$ cat config.mk
export PLATFORM = asap7
export DESIGN_NAME = srsc_power_term_generator
export DESIGN_NICKNAME = d
export VERILOG_FILES = /design/src/rtl/srsc_power_term_generator.sv
export SDC_FILE = /design/constraint.sdc
export NUM_CORES = 1
export LEC_CHECK = 0
export ABC_AREA = 1
export BUFFER_PORTS_ARGS = -buffer_cell BUFx2_ASAP7_75t_R
export CORE_MARGIN = 1
export CORE_UTILIZATION = 50
export CORNER = TC
export DETAILED_ROUTE_END_ITERATION = 8
export PLACE_DENSITY = 0.69
export SETUP_SLACK_MARGIN = 30.0
export SYNTH_ARGS = -nofsm -noshare
export SYNTH_HDL_FRONTEND = slang
export SYNTH_SLANG_ARGS = --single-unit
$ cat constraint.sdc
# times in ps, capacitances in fF
create_clock -name clk -period 2700 [get_ports clk]
set_input_delay 270 -clock clk [delete_from_list [all_inputs] [get_ports clk]]
set_output_delay 270 -clock clk [all_outputs]
set_load 1 [all_outputs]
$ cat src/rtl/srsc_power_term_generator.sv
// SRSC power-term producer: A^beta (Q3.7, once per frame) and J^(1-beta) (Q6.4, streamed).
// Shared log2 -> multiply -> exp2 arithmetic lives in the package; J lanes are per-channel instances.
package srsc_pow_pkg;
  // Y = {p, m} * e in Q4.13, where p = MSB index and m = the 5 bits below it, left-aligned
  function automatic logic [16:0] f_logmul(input logic [7:0] x, input logic [8:0] e);
    logic [2:0] p;
    logic [7:0] xs;
    logic [7:0] l;
    p = '0;
    for (int i = 0; i < 8; i++) if (x[i]) p = 3'(i);
    xs = x << (3'd7 - p);
    l  = {p, xs[6:2]};
    return 17'(l) * 17'(e);
  endfunction

  // R = (128 + yf) << yi, in units of 2^-7
  function automatic logic [22:0] f_exp2(input logic [16:0] y);
    logic [22:0] m;
    m = 23'(y[12:6]) + 23'd128;
    return m << y[16:13];
  endfunction
endpackage

module srsc_pow_lane
  import srsc_pow_pkg::*;
(
  input  logic       clk,
  input  logic       rst,
  input  logic       i_acc,
  input  logic       i_v0,
  input  logic       i_v1,
  input  logic [7:0] i_x,
  input  logic [8:0] i_e,
  output logic [9:0] o_jc
);
  logic [7:0]  r_x;
  logic [8:0]  r_e;
  logic [16:0] r_y;
  logic        r_z;
  logic [9:0]  r_jc;
  logic [22:0] w_r;
  logic [22:0] w_rs;

  assign w_r  = f_exp2(r_y);
  assign w_rs = w_r >> 3;

  // the exponent rides with the pixel so in-flight pixels survive a beta change
  always_ff @(posedge clk) begin
    if (rst) begin
      r_x  <= '0;
      r_e  <= '0;
      r_y  <= '0;
      r_z  <= 1'b0;
      r_jc <= '0;
    end else begin
      if (i_acc) begin
        r_x <= i_x;
        r_e <= i_e;
      end
      if (i_v0) begin
        r_y <= f_logmul(r_x, r_e);
        r_z <= (r_x == 8'd0);
      end
      if (i_v1) r_jc <= r_z ? 10'd0 : ((|w_rs[22:10]) ? 10'h3FF : w_rs[9:0]);
    end
  end

  assign o_jc = r_jc;
endmodule

module srsc_power_term_generator
  import srsc_pow_pkg::*;
(
  input  logic       clk,
  input  logic       rst,
  input  logic       frame_start,
  input  logic [7:0] A_R,
  input  logic [7:0] A_G,
  input  logic [7:0] A_B,
  input  logic [7:0] beta,
  input  logic       in_valid,
  output logic       in_ready,
  input  logic [7:0] J_R,
  input  logic [7:0] J_G,
  input  logic [7:0] J_B,
  output logic [9:0] Ac_R,
  output logic [9:0] Ac_G,
  output logic [9:0] Ac_B,
  output logic       out_valid,
  output logic [9:0] Jc_R,
  output logic [9:0] Jc_G,
  output logic [9:0] Jc_B
);
  localparam int STAGES = 2;

  typedef enum logic [1:0] {S_IDLE, S_CALC, S_RUN} state_t;

  state_t            r_state, w_nstate;
  logic [2:0]        r_cnt;
  logic [7:0]        r_beta;
  logic [2:0][7:0]   r_a;
  logic [2:0][9:0]   r_sh;
  logic [2:0][9:0]   r_ac;
  logic [16:0]       r_ay;
  logic              r_az;
  logic [1:0]        r_ach;
  logic              r_avld;
  logic [STAGES:0]   r_vld_pipe;
  logic [7:0]        w_ax;
  logic [22:0]       w_ar;
  logic [9:0]        w_asat;
  logic              w_load;
  logic              w_acc;
  logic [8:0]        w_je;
  logic [2:0][7:0]   w_j;
  logic [2:0][9:0]   w_jc;

  always_ff @(posedge clk) begin
    if (rst) r_state <= S_IDLE;
    else     r_state <= w_nstate;
  end

  always_comb begin
    w_nstate = r_state;
    w_load   = 1'b0;
    case (r_state)
      S_IDLE: if (frame_start) w_nstate = S_CALC;
      S_CALC: begin
        if (frame_start) w_nstate = S_CALC;
        else if (r_cnt == 3'd5) begin
          w_nstate = S_RUN;
          w_load   = 1'b1;
        end
      end
      S_RUN:  if (frame_start) w_nstate = S_CALC;
      default: w_nstate = S_IDLE;
    endcase
  end

  // counter value selects the channel feeding the A-path unit; 5 marks the end of CALC
  always_ff @(posedge clk) begin
    if (rst) begin
      r_cnt  <= '0;
      r_beta <= '0;
      r_a    <= '0;
    end else if (frame_start) begin
      r_cnt  <= '0;
      r_beta <= beta;
      r_a    <= {A_B, A_G, A_R};
    end else if (r_state == S_CALC && r_cnt != 3'd5) begin
      r_cnt <= r_cnt + 3'd1;
    end
  end

  always_comb begin
    w_ax = '0;
    case (r_cnt)
      3'd0:    w_ax = r_a[0];
      3'd1:    w_ax = r_a[1];
      3'd2:    w_ax = r_a[2];
      default: w_ax = '0;
    endcase
  end

  assign w_ar   = f_exp2(r_ay);
  assign w_asat = r_az ? 10'd0 : ((|w_ar[22:10]) ? 10'h3FF : w_ar[9:0]);

  always_ff @(posedge clk) begin
    if (rst) begin
      r_ay   <= '0;
      r_az   <= 1'b0;
      r_ach  <= '0;
      r_avld <= 1'b0;
      r_sh   <= '0;
      r_ac   <= '0;
    end else begin
      r_ay   <= f_logmul(w_ax, {1'b0, r_beta});
      r_az   <= (w_ax == 8'd0);
      r_ach  <= r_cnt[1:0];
      r_avld <= (r_state == S_CALC) && (r_cnt < 3'd3);
      if (r_avld) begin
        case (r_ach)
          2'd0:    r_sh[0] <= w_asat;
          2'd1:    r_sh[1] <= w_asat;
          default: r_sh[2] <= w_asat;
        endcase
      end
      if (w_load) r_ac <= r_sh;
    end
  end

  assign in_ready = (r_state == S_RUN);
  assign w_acc    = in_valid && in_ready;
  assign w_je     = 9'd256 - {1'b0, r_beta};
  assign w_j      = {J_B, J_G, J_R};

  always_ff @(posedge clk) begin
    if (rst) r_vld_pipe <= '0;
    else     r_vld_pipe <= {r_vld_pipe[STAGES-1:0], w_acc};
  end

  for (genvar gi = 0; gi < 3; gi++) begin : g_lane
    srsc_pow_lane u_lane (
      .clk   (clk),
      .rst   (rst),
      .i_acc (w_acc),
      .i_v0  (r_vld_pipe[0]),
      .i_v1  (r_vld_pipe[1]),
      .i_x   (w_j[gi]),
      .i_e   (w_je),
      .o_jc  (w_jc[gi])
    );
  end

  assign out_valid = r_vld_pipe[STAGES];
  assign Ac_R = r_ac[0];
  assign Ac_G = r_ac[1];
  assign Ac_B = r_ac[2];
  assign Jc_R = w_jc[0];
  assign Jc_G = w_jc[1];
  assign Jc_B = w_jc[2];
endmodule

==> results of run 1 <==
-- cell usage in the layout, fill, tap and decap left out, drive strengths merged, types with 13 or more instances in the layout --
master	Yosys	layout
INV	501	504
AO21	259	259
AND2	246	246
NOR2	244	244
DFFHQN	213	213
OA21	198	198
NAND2	152	152
FA	150	150
BUF	128	149
AOI21	119	119
XOR2	114	114
AND3	56	56
OAI21	50	50
OA211	29	29
XNOR2	20	20
AO32	18	18
OR3	14	14
NAND3	13	13
-- final cells by class --
type	count	share of cell area
Tap cell	176	0.0171
Timing Repair Buffer	129	0.0318
Multi-Input combinational cell	1752	0.651
Clock inverter	4	0.00204
Clock buffer	20	0.0166
Inverter	501	0.0737
Sequential cell	213	0.207
-- cells by family after synthesis --
logic type,Yosys count,share of synthesized area
xor+xnor,134,0.0744
buf+inv,629,0.110
fa+ha+maj,154,0.108
compound gates,703,0.251
simple gates,761,0.242
flops,213,0.215
-- power by group through the flow --
stage	registers [W]	clock network (W)	logic, W
after floorplan	0.000102	0	0.0000538
after global placement	0.000103	0	0.0000572
after detailed placement	0.000103	0	0.0000579
after CTS	0.000100	0.0000746	0.0000580
after global routing	0.000100	0.0000773	0.0000610
final	0.000100	0.0000733	0.0000579
-- flip-flops by register name, summed over array words and instances, names as in the netlist --
signal and cells:
Ac_B 10, r_sh 30, r_ach 2, g_lane.u_lane.r_y 33, r_ay 10, r_az 1, Ac_R 10, g_lane.u_lane.o_jc 30
g_lane.u_lane.r_x 24, Ac_G 10, r_cnt 3, g_lane.u_lane.r_e 9, r_vld_pipe 3, r_beta 8, g_lane.u_lane.r_z 3, r_a 24
r_state 2, r_avld 1
-- how the worst min path moves through the flow --
| stage | endpoint | cells after the start | slack (ps) |
|---|---|---|---|
| CTS | g_lane[2].u_lane.r_y[6]$_SDFFE_PP0P_ | 1 | 53 |
| finish | Ac_G[1]$_SDFFE_PP0P_ | 1 | 53 |
| global route | g_lane[2].u_lane.r_y[6]$_SDFFE_PP0P_ | 1 | 54 |
| floorplan | g_lane[2].u_lane.r_y[6]$_SDFFE_PP0P_ | 1 | 50 |
| detailed placement | g_lane[2].u_lane.r_y[6]$_SDFFE_PP0P_ | 1 | 53 |
| global placement | g_lane[2].u_lane.r_y[6]$_SDFFE_PP0P_ | 1 | 52 |
-- metal layers --
layer  vias up  routed length, um  track usage
M1        7837                  -            -
M2       10700               2330        0.260
M3         980               2380        0.179
M4          75                557       0.0238
M5           0                 85       0.0112
M6           0                  0            0
M7           -                  0            0
-- through the flow --
step / setup slack (ps) / hold WS [ps] / instance area (um2) / cells / power (W)
detailed placement: 1658 / 52.9 / 294 / 2771 / 0.000161
finish: 1646 / 52.6 / 300 / 2795 / 0.000231
global placement: 1679 / 52.0 / 294 / 2771 / 0.000161
CTS: 1654 / 52.9 / 300 / 2795 / 0.000233
global route: 1606 / 53.8 / 300 / 2795 / 0.000238
floorplan: 1763 / 50.4 / 289 / 2594 / 0.000156
==> metrics.md, run 1 <==
| Metric | Value |
|---|---|
| End of the critical path | r_ay[15]$_SDFF_PP0_ |
| Pin count of the biggest net entering global routing | 92 |
| RSZ-0062 raised after global routing | false |
| Worst path bufs/invs | 7 |
| Clock buffer depth | 3 |
| CTS Hold Bufs | 0 |
| Top cell family by delay on the critical path | compound AO/OA/AOI/OAI gates |
| Fin nets | 2821 |
| Period utilisation layout | 0.390 |
| Post-Syn Area | 289 um2 |
| Antenna violation net count after detailed routing | 0 |
| Crit path from | r_cnt[1]$_SDFFE_PP0P_ |
| Cells after synthesis | 2594 |
| CP Capture Type | register |
| Sequential share of power | 0.433 |
| Setup slack, reg-to-reg | 1646 ps |
| Final HPWL DP | 4360 um |
| Warnings, synthesis | 1 |
| Pleak | 308 nW |
| Status | completed |
| PwrDens | 772 nW/um2 |
| Relative slew slack | 0.244 |
| Worst R2R Path Depth | 29 |
| Core Util, Final | 0.526 |
| Initial core utilization | 0.508 |
| Crit path arrival time | 1120 ps |
| Fraction of layout cells with a size suffix above 1 | 0.306 |
| Crit-path max cell delay | 125 ps |
| DIE AREA | 678 um2 |
| Cts bufs inserted | 14 |
| Switching part of the total | 0.305 |
| CTS tree | done |
| Post-synthesis register bit count | 213 |
| Die Height | 26.0 um |
| Post-CTS Setup Inserts | 0 |
| Crit Path Category | register to register |
| Levels on crit path | 29 |
| Pre-Repair DR Iteration Count | 4 |
| Number of core rows | 88 |
| Tightest Hold Check Type | register to register |
| Root buffer cell | BUFx8 |
| WP data required | 2766 ps |
| Seq. cell area | 62.1 um2 |
| Tmin final | 1054 ps |
| CTS Sinks | 213 |
| First-pass GRT wire length | 8910 um |
| Post-Syn Nets | 2804 |
| Crit path max-delay cell type | FAx1 |
| All-Layer GR Usage | 0.0968 |
| Crit-path max FO | 15 |
| Psw | 0.0000706 W |
| Reg2reg end | r_ay[15]$_SDFF_PP0_ |
| Endpoints failing hold | 0 |
| Yosys top cell area share | 0.215 |
| I/O pin count | 122 |
| Fill cell count | 3003 |
| H-tree depth | 1 |
| Wire per inst | 1.92 um |
| Die W | 26.0 um |
| Count leader, synth | INVx1 |
| Cell taking the most area after synthesis | DFFHQNx1 |
| Reg2reg start | r_cnt[1]$_SDFFE_PP0P_ |
| DRC | 0 |
| Max_cap viols | 0 |
| Setup Total Neg Slack | 0 ps |
| Min-delay src | Ac_G[1]$_SDFFE_PP0P_ |
| Seq/Total Area, Yosys | 0.215 |
| Post-CTS sizing | 0 |
| # setup viols final | 0 |
| Total Routed Length | 5350 um |
| Distinct cells, synth | 47 |
| Antenna diodes | 0 |
| Post-Syn Area per Cell | 0.111 um2 |
| Number of global-route vias before repair | 18100 |
| Maximum vdd ir drop | 482 uV |
| FFs w/ async S/R, synth | 0 |
| Post-synth top flop | DFFHQNx1 |
| Area Overhead vs Synth | 3.58% |
| Initial DRC Count | 405 |
| Dominant cells by area after synthesis | DFFHQNx1 21%, FAx1 11%, AO21x1 7.8% |
| Worst-path clk slew | 19 ps |
| Pins Over Slew Limit | 0 |
| Logic pwr share | 0.250 |
| Remaining Overflow, GRT | 0 |
| Synth cell count leaders | 493 x INVx1, 258 x AO21x1, 245 x AND2x2 |
| Via count | 19600 |
| Most used cell, CP | INVx1 |
| Clock network power share | 0.317 |
| IO Port Bufs | 121 |
| Number of vias per cell | 7.01 |
| Clk Latency, worst-skew pair | 85 ps |
| F_max | 949 MHz |
| Final clock skew | 8.20 ps |
| Slew @ Worst Pin | 242 ps |
| Internal cell power | 0.000160 W |
| Multi-input gate area | 195 um2 |
| Placer Congestion | 0.586 |
| Core ar. | 570 um2 |
| Critical Path Source Type | register |
(Power assumes the default switching activity.)
==> run 2, diff against run 1 <==
clock period = 1050 ps   (was 2700 ps; I/O delays follow)
==> metrics.md, run 2 (synthesized netlist as in run 1, its figures left out) <==
| Metric | Value |
|---|---|
| Antenna violation net count after detailed routing | 0 (unchanged) |
| Die Height | 26.0 um (unchanged) |
| Clock buffer depth | 3 (unchanged) |
| Relative slew slack | 0.235 (-0.00937) |
| Critical Path Source Type | register |
| Most used cell, CP | AO21x1 |
| Maximum vdd ir drop | 1130 uV (+140%) |
| Number of vias per cell | 7.03 (+0.25%) |
| Die W | 26.0 um (unchanged) |
| Tightest Hold Check Type | primary input to register |
| Core ar. | 570 um2 (unchanged) |
| DIE AREA | 678 um2 (unchanged) |
| Crit-path max cell delay | 69 ps (-56 ps) |
| Reg with most FFs | g_lane.u_lane.r_y |
| Root buffer cell | BUFx8 |
| Setup Total Neg Slack | 0 ps (unchanged) |
| Total Routed Length | 5490 um (+2.5%) |
| Pin count of the biggest net entering global routing | 76 (-17%) |
| Post-route cell area | 302 um2 (+0.99%) |
| Initial DRC Count | 449 (+11%) |
| Multi-input gate area | 195 um2 (about the same) |
| Final HPWL DP | 4460 um (+2.3%) |
| Pre-Repair DR Iteration Count | 4 (unchanged) |
| Area post-placement | 295 um2 (+0.48%) |
| Fill cell count | 3067 (+2.1%) |
| Worst-path clk slew | 18 ps (about the same) |
| First-pass GRT wire length | 9030 um (+1.4%) |
| CP Capture Type | register |
| Number of global-route vias before repair | 18200 (+0.41%) |
| F_max | 1020 MHz (+7.4%) |
| Pins Over Slew Limit | 0 (unchanged) |
| Endpoints failing hold | 0 (unchanged) |
| WP data required | 1124 ps (-1642 ps) |
| Most frequent cells in the layout | 492 x INVx1, 258 x AO21x1, 245 x AND2x2 |
| Via count | 19900 (+1.3%) |
| Crit path max-delay cell type | DFFHQNx1 |
| Crit Path Category | register to register |
| Crit-path max FO | 11 (-4) |
| PwrDens | 1990 nW/um2 (+160%) |
| Status | completed |
| Final clock skew | 7.66 ps (-0.545 ps) |
| Placer Congestion | 0.588 (+0.36%) |
| Area Overhead vs Synth | 4.61% |
| Seq. cell area | 62.1 um2 (unchanged) |
| Initial core utilization | 0.508 (unchanged) |
| RSZ-0062 raised after global routing | true |
| Pleak | 313 nW (+1.9%) |
| Clk Latency, worst-skew pair | 84 ps (about the same) |
| CTS Hold Bufs | 0 (unchanged) |
| Max_cap viols | 0 (unchanged) |
| I/O pin count | 122 (unchanged) |
| Slew @ Worst Pin | 245 ps (+3.00 ps) |
| DRC | 0 (unchanged) |
| CTS Sinks | 213 (unchanged) |
| Wire per inst | 1.94 um (+1.4%) |
| Largest register FFs | 33 (unchanged) |
| H-tree depth | 1 (unchanged) |
| Fin nets | 2851 (+1.1%) |
| Crit path arrival time | 1055 ps (-65 ps) |
| Antenna diodes | 0 (unchanged) |
| Period utilisation layout | 0.934 (+0.544) |
| # setup viols final | 0 (unchanged) |
| All-Layer GR Usage | 0.0984 (+0.00165) |
| Number of core rows | 88 (unchanged) |
| Remaining Overflow, GRT | 0 (unchanged) |
| Fraction of layout cells with a size suffix above 1 | 0.314 (+0.00824) |
| IO Port Bufs | 121 (unchanged) |
| Commonest non-fill, non-tap cell in the layout | INVx1 |
| Cts bufs inserted | 14 (unchanged) |
| CTS tree | done |
| Tmin final | 981 ps (-72.9 ps) |
[run 2: cell types whose count changed in the layout (fill, tap and decap cells not counted), sizes merged]
cell / before / now
INV: 504 / 505
CKINVDC: 1 / 2
BUF: 149 / 177
[run 2: area by class of cell]
type                       count  share of cell area
multi-input combinational   1752               0.645
sequential                   213               0.205
inverter                     501              0.0729
timing repair buffer         159              0.0403
tap                          176              0.0170
clock buffer                  18              0.0158
clock inverter                 6             0.00342
[run 2: worst max-delay path, delay by kind of cell, from the launching register on]
| kind | cells | cell delay [ps] |
|---|---|---|
| AO/OA/AOI/OAI | 15 | 361 |
| XOR/XNOR | 2 | 70 |
| adder cells (fa/ha/maj) | 3 | 130 |
| buffers and inverters | 4 | 92 |
| flip-flops | 1 | 69 |
| AND/OR/NAND/NOR | 9 | 240 |
[run 2: through the flow]
step | setup slack, ps | instances | power (W) | util | hold slack, ps
after floorplan | 113 | 2594 | 0.000401 | - | 50.4
after global placement | 69.0 | 2787 | 0.000414 | 0.518 | 52.4
after detailed placement | 43.3 | 2787 | 0.000416 | 0.518 | 53.0
after CTS | 35.5 | 2811 | 0.000601 | 0.529 | 37.3
after global routing | 19.1 | 2825 | 0.000620 | 0.531 | 37.2
final | 68.8 | 2825 | 0.000602 | 0.531 | 41.6
[run 2: worst paths after layout]
| check | slack, ps | depth (start not counted) | from | endpoint |
|---|---|---|---|---|
| max | 69 | 33 | g_lane[1].u_lane.r_x[2]$_SDFFE_PP0P_ | g_lane[1].u_lane.r_y[15]$_SDFFE_PP0P_ |
| min | 42 | 2 | J_R[7] | g_lane[0].u_lane.r_x[7]$_SDFFE_PP0P_ |
| max reg2reg | 69 | 33 | g_lane[1].u_lane.r_x[2]$_SDFFE_PP0P_ | g_lane[1].u_lane.r_y[15]$_SDFFE_PP0P_ |
| min reg2reg | 53 | 1 | Ac_B[1]$_SDFFE_PP0P_ | Ac_B[1]$_SDFFE_PP0P_ |
[run 2: per-layer routing]
layer	GRT usage	wire [um]	vias up
M1	-	-	7899
M5	0.0105	72	0
M7	0	0	-
M6	0	0	0
M2	0.261	2310	10900
M4	0.0252	611	73
M3	0.184	2490	994
[run 2: power by group]
part           switching (W)  leakage, nW  internal (W)
registers         0.00000630         47.0      0.000251
clock network      0.0000921         8.12     0.0000984
logic              0.0000887          258     0.0000654
total               0.000187          313      0.000415
[run 2: timing repair]
item | 4_1_cts | 5_1_grt
setup buffers | 0 | 14
resized for setup | 0 | 1
setup endpoints to repair | 0 | 10
endpoints found under the hold margin | 0 | 0
